**src/rtl/sync_fifo_ctrl.sv**
```systemverilog
// Single-clock FIFO: storage array, binary pointers, occupancy and flag logic.
// Optional sticky overflow/underflow error flags when SYNC_FIFO_ERR_EN is defined.
module sync_fifo_ctrl #(
    parameter int unsigned DATA_WIDTH = 8,
    parameter int unsigned DEPTH      = 16,
    parameter int unsigned PTR_WIDTH  = 4,
    parameter int unsigned AF_THRESH  = 12,
    parameter int unsigned AE_THRESH  = 4
) (
    input  logic                  clk,
    input  logic                  rst_n,
    input  logic                  w_en,
    input  logic [DATA_WIDTH-1:0] data_in,
    input  logic                  r_en,
    output logic [DATA_WIDTH-1:0] data_out,
    output logic                  data_valid,
    output logic                  full,
    output logic                  empty,
    output logic                  almost_full,
    output logic                  almost_empty,
    output logic [PTR_WIDTH:0]    count
`ifdef SYNC_FIFO_ERR_EN
    ,
    output logic                  overflow,
    output logic                  underflow,
    input  logic                  err_clr
`endif
);

    localparam int unsigned CNT_W = PTR_WIDTH + 1;
    localparam logic [CNT_W-1:0] AF_LVL = CNT_W'(AF_THRESH);
    localparam logic [CNT_W-1:0] AE_LVL = CNT_W'(AE_THRESH);

    logic [DATA_WIDTH-1:0] mem [DEPTH];
    logic [CNT_W-1:0]      wptr;
    logic [CNT_W-1:0]      rptr;
    logic                  wr_ok;
    logic                  rd_ok;

    // Flags derive only from registered pointers, never from the requests.
    always_comb begin
        count        = wptr - rptr;
        empty        = (wptr == rptr);
        full         = (wptr[PTR_WIDTH] != rptr[PTR_WIDTH]) &&
                       (wptr[PTR_WIDTH-1:0] == rptr[PTR_WIDTH-1:0]);
        almost_full  = (count >= AF_LVL);
        almost_empty = (count <= AE_LVL);
        wr_ok        = w_en && !full;
        rd_ok        = r_en && !empty;
    end

    // Storage is not reset; contents are discarded logically via the pointers.
    always_ff @(posedge clk) begin
        if (wr_ok) begin
            mem[wptr[PTR_WIDTH-1:0]] <= data_in;
        end
    end

    always_ff @(posedge clk or negedge rst_n) begin
        if (!rst_n) begin
            wptr       <= '0;
            rptr       <= '0;
            data_out   <= '0;
            data_valid <= 1'b0;
        end else begin
            data_valid <= rd_ok;
            if (wr_ok) begin
                wptr <= wptr + CNT_W'(1);
            end
            if (rd_ok) begin
                rptr     <= rptr + CNT_W'(1);
                data_out <= mem[rptr[PTR_WIDTH-1:0]];
            end
        end
    end

`ifdef SYNC_FIFO_ERR_EN
    // Sticky error flags; a new error in the clear cycle keeps the flag set.
    always_ff @(posedge clk or negedge rst_n) begin
        if (!rst_n) begin
            overflow  <= 1'b0;
            underflow <= 1'b0;
        end else begin
            if (w_en && full) begin
                overflow <= 1'b1;
            end else if (err_clr) begin
                overflow <= 1'b0;
            end
            if (r_en && empty) begin
                underflow <= 1'b1;
            end else if (err_clr) begin
                underflow <= 1'b0;
            end
        end
    end
`endif

endmodule

```
**config.mk**
```make
export PLATFORM = asap7
export DESIGN_NAME = sync_fifo_ctrl
export DESIGN_NICKNAME = d
export VERILOG_FILES = /design/src/rtl/sync_fifo_ctrl.sv
export SDC_FILE = /design/constraint.sdc
export NUM_CORES = 1
export LEC_CHECK = 0
export BUFFER_PORTS_ARGS = -buffer_cell BUFx4_ASAP7_75t_R
export CORE_ASPECT_RATIO = 1.2
export CORE_MARGIN = 1
export CORE_UTILIZATION = 57
export CORNER = TC
export CTS_BUF_LIST = BUFx4_ASAP7_75t_R BUFx8_ASAP7_75t_R
export DETAILED_ROUTE_END_ITERATION = 8
export PLACE_DENSITY = 0.88
export SLEW_MARGIN = 20
export SYNTH_ARGS = -nofsm -noshare
export SYNTH_HDL_FRONTEND = slang
export SYNTH_SLANG_ARGS = --single-unit
```
**constraint.sdc**
```tcl
# times in ps, capacitances in fF
create_clock -name clk -period 290 [get_ports clk]
set_input_delay 14.5 -clock clk [delete_from_list [all_inputs] [get_ports clk]]
set_output_delay 14.5 -clock clk [all_outputs]
set_load 2 [all_outputs]
```
# Word-level counts from Yosys, hierarchy flattened
# Memories as Yosys holds them, arrays and structs flattened. A register that Yosys moved wholly into a read port is not among the register bits.
# Cells that the tools add are included.
totals:
  output_inout_bits: 18
  elab_cells: 20
  latchBits: 0
  rom_bits: 0
  mem_count: 1
  mem_bits_rw: 128
  regBits: 11
  in_bits: 12
op_classes:
  shifts: 0
  magnitude_cmp: 2
  mux: 2
  div: 0
  n_mul: 0
  n_eq_ne: 3
  reduce_logical: 6
  addsub: 3
  bitwise_logic: 0
mem_list:
  columns: ["name", "depth", "width", "rd", "rd_ports_with_merged_regs", "wr", "line_no", "source"]
  rows:
  - ["mem", 16, 8, 1, 1, 1, "34", "logic [DATA_WIDTH-1:0] mem [DEPTH];"]
ops:
  columns: ["operator", "count"]
  rows:
  - ["5-bit by 1-bit adder with 5-bit output, second input constant", 2]
  - ["5-bit == test", 1]
  - ["5-bit by 4-bit >= comparator with 1-bit output, second input constant", 1]
  - ["5-bit by 3-bit less-or-equal comparator with 1-bit output, second input constant", 1]
  - ["5-bit subtractor", 1]
  - ["4-bit == test", 1]
  - ["1-bit logical AND", 3]
  - ["1-bit logical NOT", 3]
  - ["1-bit 2-to-1 mux", 2]
  - ["1-bit inequality test", 1]

# Longest topological paths before layout
# Gate-level depths: netlist of the first run.
depth:
  ltp_word: 6
  ltp_mapped: 9
  depth_no_buf: 7

# Worst setup path before layout of the first run
# OpenSTA, ideal clock, no wires.
synth_path:
  path_kind: "reg-to-output"
  from: "reg rptr[0]"
  to: "out almost_full"
  n_path_buf: 2
  path_stages_with_launch: 10
  t_required_ps: 275.5
  arrival_time_ps: 313.4
  path_slack_ps: -37.9
  cell_sequence: "DFFASRHQNx1 > BUFx6f > INVx1 > BUFx2 > AND2x2 > FAx1 > MAJx2 > MAJx2 > XNOR2x2 > AO21x1"
synth_via:
  elab_chain_cells: 2
synth_rtl:
  columns: ["item", "line_no", "source"]
  rows:
  - ["from (decl)", "36", "logic [CNT_W-1:0] rptr;"]
  - ["from (signal assigned)", "71", "rptr <= rptr + CNT_W'(1);"]
  - ["5-bit subtractor", "42", "count = wptr - rptr;"]
  - ["named net count[4]", "21", "output logic [PTR_WIDTH:0] count"]
  - ["5-bit by 4-bit >= comparator with 1-bit output", "46", "almost_full = (count >= AF_LVL);"]
  - ["to (decl)", "19", "output logic almost_full,"]
# The timed path passes the listed nets, and every way through them passes these cells.

# Final worst setup path of the first run
layout_path:
  from: "reg rptr[0]"
  to: "out almost_full"
layout_via:
  elab_chain_cells: 2
layout_rtl:
  columns: ["item", "line_no"]
  rows:
  - ["5-bit subtractor", "42"]
  - ["5-bit by 4-bit >= comparator with 1-bit output", "46"]
# No other way between the ends.

==> results of run 1 <==
==> worst reg2reg max path: stages (launching register included) <==
cell and delay (ps):
DFFASRHQNx1 67, BUFx3 26, XOR2x2 30, OR5x2 58, BUFx6f 26, BUFx12f 20, BUFx12f 22, AND3x2 27
AND3x1 25, AO21x1 24
==> routing by layer <==
metal / global-route usage [%] / vias to the layer above
M7: 0 / -
M6: 0 / 0
M5: 5.03 / 3
M4: 2.77 / 154
M3: 26.1 / 852
M2: 24.4 / 4431
M1: - / 2833
==> cell usage after synthesis, drive strengths merged, types with 4 or more instances <==
cell type / number / area, sq um
INV: 54 / 2.43
NAND2: 63 / 5.80
XNOR2: 11 / 1.78
DFFHQN: 128 / 37.3
AO21: 136 / 12.2
XOR2: 7 / 1.12
AND3: 28 / 2.46
OA211: 44 / 5.13
OR2: 9 / 0.787
DFFASRHQN: 19 / 7.20
OA33: 4 / 0.583
AOI21: 8 / 0.933
OAI21: 6 / 0.700
NOR2: 104 / 9.10
AND4: 5 / 0.510
OA21: 21 / 2.14
BUF: 64 / 7.20
AND2: 31 / 2.71
AOI22: 8 / 1.17
==> layout make-up <==
type | count | area [sq um] | area share, %
Sequential cell | 147 | 44.5 | 33.9
Clock inverter | 11 | 0.948 | 0.722
Tap cell | 108 | 3.15 | 2.40
Multi-Input combinational cell | 510 | 57.0 | 43.4
Tie cell | 19 | 0.831 | 0.633
Timing Repair Buffer | 162 | 18.7 | 14.3
Inverter | 54 | 2.58 | 1.97
Clock buffer | 21 | 3.53 | 2.69
==> worst paths after layout <==
check	startpoint	to	depth (start not counted)
worst max register to register	wptr[0]	mem[7][6]	9
worst max-delay path	rptr[0]	almost_full	9
min in group asynchronous	rst_n	data_out[5]	5
worst min register to register	mem[5][7]	mem[5][7]	1
max in group asynchronous	rst_n	data_out[4]	5
worst min-delay path	data_in[3]	mem[6][3]	4
==> power groups by stage <==
| stage | sequential, W | combinational, W | clock (W) |
|---|---|---|---|
| 6_report | 0.00146 | 0.00238 | 0.000493 |
| 5_1_grt | 0.00147 | 0.00243 | 0.000506 |
| 2_1_floorplan | 0.00141 | 0.00163 | 0 |
| 3_5_place_dp | 0.00143 | 0.00193 | 0 |
| 4_1_cts | 0.00140 | 0.00207 | 0.000485 |
| 3_3_place_gp | 0.00142 | 0.00191 | 0 |
==> placed cells by master (no fill, tap or decap), drive strengths merged, types with 5 or more instances in the layout <==
master,n
AO21,136
NAND3,5
NAND2,63
XNOR2,11
AND3,28
NOR2,104
DFFASRHQN,19
AOI22,8
OA211,44
XOR2,7
TIEHI,19
INV,65
OR2,9
OAI21,6
AOI21,8
OA21,21
DFFHQN,128
AND4,5
AND2,31
BUF,183
==> kinds of logic after synthesis <==
| kind of cell | Yosys count | share of synthesized area, % |
|---|---|---|
| simple gates | 251 | 21.7 |
| compound gates | 236 | 23.4 |
| other cells | 1 | 0.0417 |
| fa+ha+maj | 3 | 0.445 |
| buf+inv | 118 | 9.18 |
| flops | 147 | 42.4 |
| xor+xnor | 18 | 2.76 |
==> flip-flops by register name, summed over array words and instances (netlist names) <==
name	count
rptr	5
mem	128
data_valid	1
data_out	8
wptr	5
==> metrics by stage <==
step / hold slack [ps] / setup TNS (ps) / std cells
final: 11.7 / -3554 / 1032
after global routing: 7.19 / -4297 / 1032
after CTS: 0.575 / -2661 / 1001
after detailed placement: 24.7 / -18.7 / 921
after global placement: 24.3 / -4.57 / 921
after floorplan: -6.66 / -1476 / 792
==> repair_timing <==
action                     CTS  global route
hold endpoints to repair   154            13
resized for setup           42           128
setup endpoints to repair   25           154
cloned                       4            17
pin swaps                   14            29
hold buffers                27             5
setup buffers               17            15
==> metrics.md, run 1 <==
| Metric | Value |
|---|---|
| Fin util | between 70% and 80% |
| Slowest Stage Delay on Critical Path | around 61 ps |
| Max Used Layer | M6 |
| CTS Buffer Depth | 2 |
| Outcome | finished, violations left |
| Final Cycle Share | 133% |
| Vias per cell | ~8 |
| Share of cells above drive strength 1 | about 49% |
| Worst VDD drop | roughly 0.0096 V |
| Skew final | around 5.2 ps |
| Buffers & Inverters on Critical Path | 3 |
| CTS tree | built |
| Antenna diodes | 0 |
| Final nets | 924 |
| DR WL/cell | about 3 microns |
| Total track usage | 12.0% |
| Fillers | around 570 |
| Yosys cell types | 41 |
| Final setup margin | -94.5 ps |
| Number of I/O pins | 30 |
| Die width | 14.4 microns |
| Slowest CP cell | DFFASRHQNx1 |
| GR Overflow Total | 0 |
| Pwr dens | 33,000 mW/mm^2 |
| Wl on M2 | approximately 800 microns |
| Cell Rows | 54 |
| Final setup violation count | about 150 |
| TritonCTS Sinks | between 100 and 150 |
| PortBufs | 29 |
| Starting Density | about three fifths |
| CP Class | reg2out |
| CTS buffer count | 17 |
| Final wirelength | 3010 microns |
| First-pass GRT wire length | 3620 microns |
| Cell family with most CP delay | adder cells |
| Max cap viols | 0 |
| Yosys warnings | 1 |
| Final Hold Violating Endpoints | 0 |
| R2r setup slk | -42 ps |
| Tmin final | ~380 ps |
| Final Slew Violations | 0 |
| Yosys reg bits | between 100 and 150 |
| Part of the power in registers | between 30% and 40% |
| Die height | around 17 microns |
| Root buf cell | BUFx4 |
| Overall via count from detail_route | approximately 8,300 |
| Worst slack, placed | -7.52 ps |
| Critical Path End Type | output port |
| Static leakage | 119 nW |
| Sw Pwr | approximately 0.0016 W |
| Crit-path cells | BUFx3, INVx5, AND2x4, FAx1, MAJx2, MAJx2, XNOR2x2, AO21x1, BUFx4f |
| Post-synthesis instance total | 774 |
| Hold crit path type | in2reg |
| Rel. slew slack | about two thirds |
| Core area | roughly 180 sq um |
| RSZ-0062 raised after global routing | yes |
| Cell mode on critical path | MAJx2 |
| Synth async-reset ratio | between 10% and 20% |
| Register area share after synthesis | a little over two fifths |
| M3 wire len | between 1500 and 2000 microns |
| Largest net degree at the start of global routing | 42 |
| Combinational share of power | approximately 55% |
| Placer Congestion | 0.594 |
| Syn Area/Cell | roughly 0.14 sq um |
| M4 Wirelength | 430 microns |
| Clock transition at the registers of the reported paths | 18 ps |
| Clock Latency Late Sink | just over 80 ps |
| Layout area overhead | 25.1% |
| Critical-path maximum fanout | 3 |
| 1st-pass router iterations | 4 |
| Mapped cell area | around 100 sq um |
| Post-DP HPWL | roughly 1400 microns |
| Total Power | about 0.0043 W |
| Iteration-0 DRC Markers | roughly 250 |
| Net Sw Frac | roughly 37% |
| Internal | approximately 0.0027 W |
| Critical path required time | 276 ps |
| Placed Area | between 100 and 150 sq um |
| Vias in the first global route | between 6,000 and 7,000 |
| Arr. time, crit path | around 370 ps |
| Fin area | 131 sq um |
| Antenna-violating nets left | 0 |
| Clock power frac | between 10% and 20% |
| DRC viols | 0 |
| Worst slew pin tran | around 100 ps |
| Failing checks | negative setup slack |
| Top FF cell, synth | DFFHQNx1 |
| # H-tree levels | 4 |
| Die area | around 240 sq um |
| CP startpoint kind | flop |
| Fmax | roughly 2600 MHz |
(Power assumes the default switching activity.)
==> inputs of run 2 (changes only) <==
- ABC_AREA: unset -> 1
- CORE_UTILIZATION: 57 -> 58
- PLACE_DENSITY: 0.88 -> 0.89
==> metrics.md, run 2 <==
| Metric | Value |
|---|---|
| Starting Density | 58.6% (+0.13 points) |
| Antenna-violating nets left | 0 (unchanged) |
| CTS Buffer Depth | 2 (unchanged) |
| Layout area overhead | 26.7% |
| Total Power | 0.00517 W (+19%) |
| Yosys warnings | 1 (unchanged) |
| Root buf cell | BUFx4 |
| M3 wire len | 2160 microns (+37%) |
| # placed instances | 1,251 (+36%) |
| Final setup margin | -73.0 ps (+21.5 ps) |
| Vias per cell | 8.00 (-0.22%) |
| Clock Latency Late Sink | 83 ps (+2 ps) |
| Most common cell in the netlist | INVx1 |
| CTS buffer count | 17 (unchanged) |
| PortBufs | 29 (unchanged) |
| First-pass GRT wire length | 5350 microns (+48%) |
| Final wirelength | 4010 microns (+33%) |
| Placed Area | 148 sq um (+31%) |
| Critical-path maximum fanout | 3 (unchanged) |
| Final nets | 1,238 (+34%) |
| Synth top cells by count | 161 x INVx1, 158 x NAND2x1, 149 x OAI21x1 |
| Worst VDD drop | 0.0147 V (+52%) |
| GR Overflow Total | 0 (unchanged) |
| Critical Path End Type | output port |
| Core area | 235 sq um (+31%) |
| Cell Rows | 62 (+15%) |
| Critical path required time | 276 ps (about the same) |
| Fillers | 708 (+25%) |
| Top cell type's share of synthesized area | 27.1% (-8.5 points) |
| Fin area | 174 sq um (+33%) |
| Skew final | 5.44 ps (+0.218 ps) |
| Max reg flops | 128 (unchanged) |
| Antenna diodes | 0 (unchanged) |
| Post-synthesis instance total | 1,087 (+40%) |
| Leading area contributor after synthesis | DFFHQNx1 |
| Top FF cell, synth | DFFHQNx1 |
| Final Cycle Share | 125% (-7.4 points) |
| Most frequent cells in the layout | 153 x INVx1, 153 x NAND2x1, 149 x OAI21x1, 128 x DFFHQNx1, 84 x NAND3x2 |
| Iteration-0 DRC Markers | 307 (+24%) |
| RSZ-0062 raised after global routing | yes |
| Vias in the first global route | 9,461 (+37%) |
| Largest net degree at the start of global routing | 43 (+2.4%) |
| Syn Area/Cell | 0.127 sq um (-6.6%) |
| DRC viols | 0 (unchanged) |
| CP Class | reg2out |
| Wl on M2 | 1080 microns (+35%) |
| Max cap viols | 0 (unchanged) |
| Die area | 303 sq um (+25%) |
| Number of I/O pins | 30 (unchanged) |
| Yosys cell types | 29 (-29%) |
| Final Hold Violating Endpoints | 0 (unchanged) |
| CP startpoint kind | flop |
| Share of cells above drive strength 1 | 34.4% (-15 points) |
| Die width | 16.1 microns (+12%) |
| TritonCTS Sinks | 147 (unchanged) |
| Yosys reg bits | 147 (unchanged) |
| Pwr dens | 29,600 mW/mm^2 (-10%) |
| Register area share after synthesis | 32.3% (-10 points) |
| Rel. slew slack | 56.7% (-11 points) |
| Post-DP HPWL | 1890 microns (+35%) |
| Worst r2r path cells | 11 (+2) |
| Worst slew pin tran | 139 ps (+34.9 ps) |
| Arr. time, crit path | 349 ps (-22 ps) |
| Fmax | 2750 MHz (+5.9%) |
| Tmin final | 363 ps (-21.5 ps) |
| Final Slew Violations | 0 (unchanged) |
| Final setup violation count | 153 (+1.3%) |
| Top cells by area, synth | DFFHQNx1 27%, NAND3x1 15%, OAI21x1 13%, NAND2x1 10%, DFFASRHQNx1 5.2% |
| Setup tns final | -6358 ps (-2804 ps) |
| Total track usage | 14.1% (+2.1 points) |
| DR WL/cell | 2.94 microns (+1.0%) |
| M4 Wirelength | 546 microns (+27%) |
| Mapped cell area | 138 sq um (+31%) |
| # H-tree levels | 4 (unchanged) |
| Outcome | finished, violations left |
| Final hold slack | 9.44 ps (-2.26 ps) |
| Synth async-reset ratio | 12.9% (unchanged) |
| 1st-pass router iterations | 6 (+2) |
| Placer Congestion | 0.573 (-3.5%) |
| CTS tree | built |
| Layout Cells excl Fill | 1,362 (+32%) |
| Overall via count from detail_route | 10,900 (+32%) |
| Static leakage | 144 nW (+21%) |
| Failing checks | negative setup slack |
| Die height | 18.9 microns (+12%) |
| Hold crit path type | in2async |
| Clock transition at the registers of the reported paths | 19 ps (+2 ps) |
-- run 2: repair_timing --
| item | in CTS | in global routing |
|---|---|---|
| resized for setup | 144 | 66 |
| setup buffers | 29 | 17 |
| hold buffers | 15 | 0 |
| cloned | 16 | 5 |
| setup endpoints to repair | 108 | 153 |
| pin swaps | 110 | 88 |
| hold endpoints to repair | 63 | 0 |
-- run 2: routing by layer --
metal	up-vias	share of wire [%]	global-route usage, %
M5	6	5.3	3.39
M4	194	14	2.51
M3	1130	54	32.3
M7	-	0.37	0
M6	4	0	0
M1	3629	-	-
M2	5931	27	29.4
-- run 2: critical path: stages, from the launching register on --
cell and delay, ps:
DFFASRHQNx1 65, BUFx3 27, INVx3 10, NOR2x2 11, FAx1 22, INVx1 24, XOR2x2 46, NAND2x1 13
OAI21x1 10, NOR2x1 14, BUFx4f 20
-- run 2: cell families (layout without fill, tap and decap cells) --
| family | Yosys count | after routing | share of synthesized area, % |
|---|---|---|---|
| adders and majority gates | 2 | 2 | 0.243 |
| other | 1 | 19 | 0.0318 |
| and+or+nand+nor | 375 | 375 | 31.5 |
| AOI/OAI and AO/OA | 289 | 289 | 23.0 |
| xor gates and xnor gates | 17 | 17 | 2.02 |
| buffers and inverters | 256 | 389 | 10.8 |
| DFF | 147 | 147 | 32.3 |
-- run 2: layout make-up --
class / count / area (sq um) / area share, %
Clock inverter: 13 / 1.02 / 0.585
Tap cell: 124 / 3.62 / 2.07
Inverter: 162 / 7.26 / 4.16
Tie cell: 19 / 0.831 / 0.476
Multi-Input combinational cell: 683 / 90.2 / 51.7
Sequential cell: 147 / 44.5 / 25.5
Clock buffer: 19 / 3.25 / 1.86
Timing Repair Buffer: 195 / 23.7 / 13.6
-- run 2: through the flow --
stage	worst slack, ps	utilization (%)
final	-73.0	74.2
after floorplan	-30.1	-
after CTS	-60.4	71.4
after global placement	-9.00	62.8
after global routing	-82.5	74.2
after detailed placement	-13.5	62.8
-- run 2: worst paths after layout --
check	from	end	slack, ps
setup / recovery	wptr[0]	almost_empty	-73
hold / removal	rst_n	data_valid	9
setup reg to reg	rptr[0]	mem[9][1]	-56
hold reg to reg	mem[6][4]	mem[6][4]	63
max in group asynchronous	rst_n	data_out[3]	250
min in group clk	r_en	data_valid	10
-- run 2: power by group --
part / internal (W) / switching (W) / total [W]
Sequential: 0.00112 / 0.000177 / 0.00130
Combinational: 0.00135 / 0.00204 / 0.00339
Clock: 0.000233 / 0.000256 / 0.000489
==> inputs of run 3 (changes only) <==
- CORE_MARGIN: 1 -> 1.2
- REMOVE_ABC_BUFFERS: unset -> 1
==> metrics.md, run 3 (synthesis gave the netlist of run 2 again) <==
| Metric | Value |
|---|---|
| Post-DP HPWL | 1900 microns (+0.91%) |
| DR WL/cell | 2.42 microns (-18%) |
| DRC viols | 0 (unchanged) |
| Die height | 19.3 microns (+2.1%) |
| Rel. slew slack | 66.3% (+9.7 points) |
| Max reg flops | 128 (unchanged) |
| Core area | 230 sq um (-2.0%) |
| Crit-path cells | BUFx3, BUFx6f, XNOR2x1, NAND2x2, BUFx6f, NOR2x2, BUFx3, AOI21x1, BUFx6f, BUFx6f, NAND2x2, BUFx6f, OAI21x1, NAND2x1 |
| Final Cycle Share | 121% (-4.3 points) |
| CTS Buffer Depth | 2 (unchanged) |
| Die width | 16.5 microns (+2.5%) |
| First-pass GRT wire length | 4810 microns (-10%) |
| Share of cells above drive strength 1 | 26.0% (-8.4 points) |
| Clock transition at the registers of the reported paths | 18 ps (about the same) |
| Total track usage | 12.1% (-2.0 points) |
| Number of I/O pins | 30 (unchanged) |
| Placer Congestion | 0.571 (-0.31%) |
| Final setup violation count | 153 (unchanged) |
| Cell family with most CP delay | buffers and inverters |
| Iteration-0 DRC Markers | 169 (-45%) |
| Most frequent cells in the layout | 156 x NAND2x1, 151 x INVx1, 149 x OAI21x1, 128 x DFFHQNx1, 127 x NAND3x1 |
| Placed Area | 147 sq um (-0.34%) |
| RSZ-0062 raised after global routing | yes |
| GR Overflow Total | 0 (unchanged) |
| Antenna diodes | 0 (unchanged) |
| Slowest CP cell | DFFASRHQNx1 |
| Root buf cell | BUFx4 |
| Layout area overhead | 16.3% |
| Worst slew pin tran | 108 ps (-30.9 ps) |
| Starting Density | 59.8% (+1.2 points) |
| Cell count along the critical path | 14 (+4) |
| Critical-path maximum fanout | 6 (+3) |
| # H-tree levels | 4 (unchanged) |
| Arr. time, crit path | 416 ps (+68 ps) |
| CP startpoint kind | flop |
| CTS buffer count | 17 (unchanged) |
| Hold crit path type | in2reg |
| Cell mode on critical path | BUFx6f |
| CTS tree | built |
| Critical Path End Type | flop |
| Cell Rows | 61 (-1.6%) |
| Worst r2r path cells | 14 (+3) |
| TritonCTS Sinks | 147 (unchanged) |
| Commonest non-fill, non-tap cell in the layout | NAND2x1 |
| Final Slew Violations | 0 (unchanged) |
| Final wirelength | 3230 microns (-19%) |
| CP Class | reg2reg |
| Worst slack, placed | -8.70 ps (+4.78 ps) |
| Worst VDD drop | 0.0142 V (-3.4%) |
| 1st-pass router iterations | 4 (-2) |
| Max cap viols | 0 (unchanged) |
| Min-Delay Path Depth | 5 |
| Fmax | 2850 MHz (+3.6%) |
| Skew final | 5.00 ps (-0.439 ps) |
| Vias per cell | 7.40 (-7.5%) |
| Failing checks | negative setup slack |
| Outcome | finished, violations left |
| PortBufs | 29 (unchanged) |
| Buffers & Inverters on Critical Path | 7 (+3) |
| Final nets | 1,213 (-2.0%) |
| Tmin final | 350 ps (-12.5 ps) |
| Critical path required time | 356 ps (+80 ps) |
| Fin area | 160 sq um (-8.2%) |
| Final Hold Violating Endpoints | 0 (unchanged) |
| Largest net degree at the start of global routing | 33 (-23%) |
| Antenna-violating nets left | 0 (unchanged) |
| Vias in the first global route | 9,142 (-3.4%) |
| Overall via count from detail_route | 9,878 (-9.3%) |
| Final hold slack | 6.99 ps (-2.44 ps) |
| Final setup margin | -60.5 ps (+12.5 ps) |
| Slowest Stage Delay on Critical Path | 65 ps (about the same) |
| Fillers | 916 (+29%) |
| Clock Latency Late Sink | 81 ps (about the same) |
| Pwr dens | 30,000 mW/mm^2 (+1.2%) |
| Die area | 317 sq um (+4.7%) |
| Static leakage | 129 nW (-10%) |
-- run 3: worst paths after layout --
kind	from	end	slack (ps)
hold reg to reg	mem[6][1]	mem[6][1]	60
max in group asynchronous	rst_n	data_out[4]	244
hold / removal	r_en	data_valid	7
min in group asynchronous	rst_n	data_out[1]	15
setup / recovery	rptr[2]	mem[11][3]	-60
setup reg to reg	rptr[2]	mem[11][3]	-60
-- run 3: area by class of cell --
class / count / area, sq um / share of cell area, %
Tie cell: 19 / 0.831 / 0.519
Clock inverter: 14 / 1.30 / 0.810
Inverter: 162 / 7.29 / 4.55
Multi-Input combinational cell: 683 / 79.2 / 49.4
Clock buffer: 18 / 3.08 / 1.92
Timing Repair Buffer: 170 / 20.4 / 12.7
Tap cell: 122 / 3.56 / 2.22
Sequential cell: 147 / 44.5 / 27.8
-- run 3: power by group --
group          switching, W  internal, W  total, W
Sequential         0.000163      0.00112   0.00128
Combinational       0.00177      0.00127   0.00304
Clock              0.000258     0.000229  0.000486
-- run 3: worst register-to-register path, stage delays in order (launching register included) --
cell and delay (ps):
DFFASRHQNx1 65, BUFx3 29, BUFx6f 19, XNOR2x1 24
NAND2x2 14, BUFx6f 21, NOR2x2 11, BUFx3 18
AOI21x1 10, BUFx6f 25, BUFx6f 26, NAND2x2 18
BUFx6f 27, OAI21x1 15, NAND2x1 15
-- run 3: per-stage QoR --
step | utilization (%) | instances | power, W | TNS [ps]
2_1_floorplan | - | 1011 | 0.00337 | -51163
3_3_place_gp | 63.8 | 1244 | 0.00400 | -27.4
3_5_place_dp | 63.8 | 1244 | 0.00404 | -272
4_1_cts | 68.4 | 1320 | 0.00469 | -2122
5_1_grt | 69.5 | 1335 | 0.00493 | -8477
6_report | 69.5 | 1335 | 0.00481 | -7647
-- run 3: routing by layer --
| layer | share of wire (%) | routed length [microns] | GRT usage [%] | up-vias |
|---|---|---|---|---|
| M1 | - | - | - | 3648 |
| M2 | 30 | 962 | 25.7 | 5374 |
| M3 | 53 | 1730 | 27.4 | 783 |
| M4 | 14 | 457 | 2.80 | 73 |
| M5 | 2.6 | 83 | 2.33 | 0 |
| M6 | 0 | 0 | 0 | 0 |
| M7 | 0 | 0 | 0 | - |
-- run 3: what timing repair did --
action	in CTS	in global routing
gates resized for setup	70	32
endpoints found under the hold margin	149	0
hold buffers	15	0
endpoints found under the setup margin	60	154
setup buffers	20	13
pin swaps	24	86
cloned	9	2
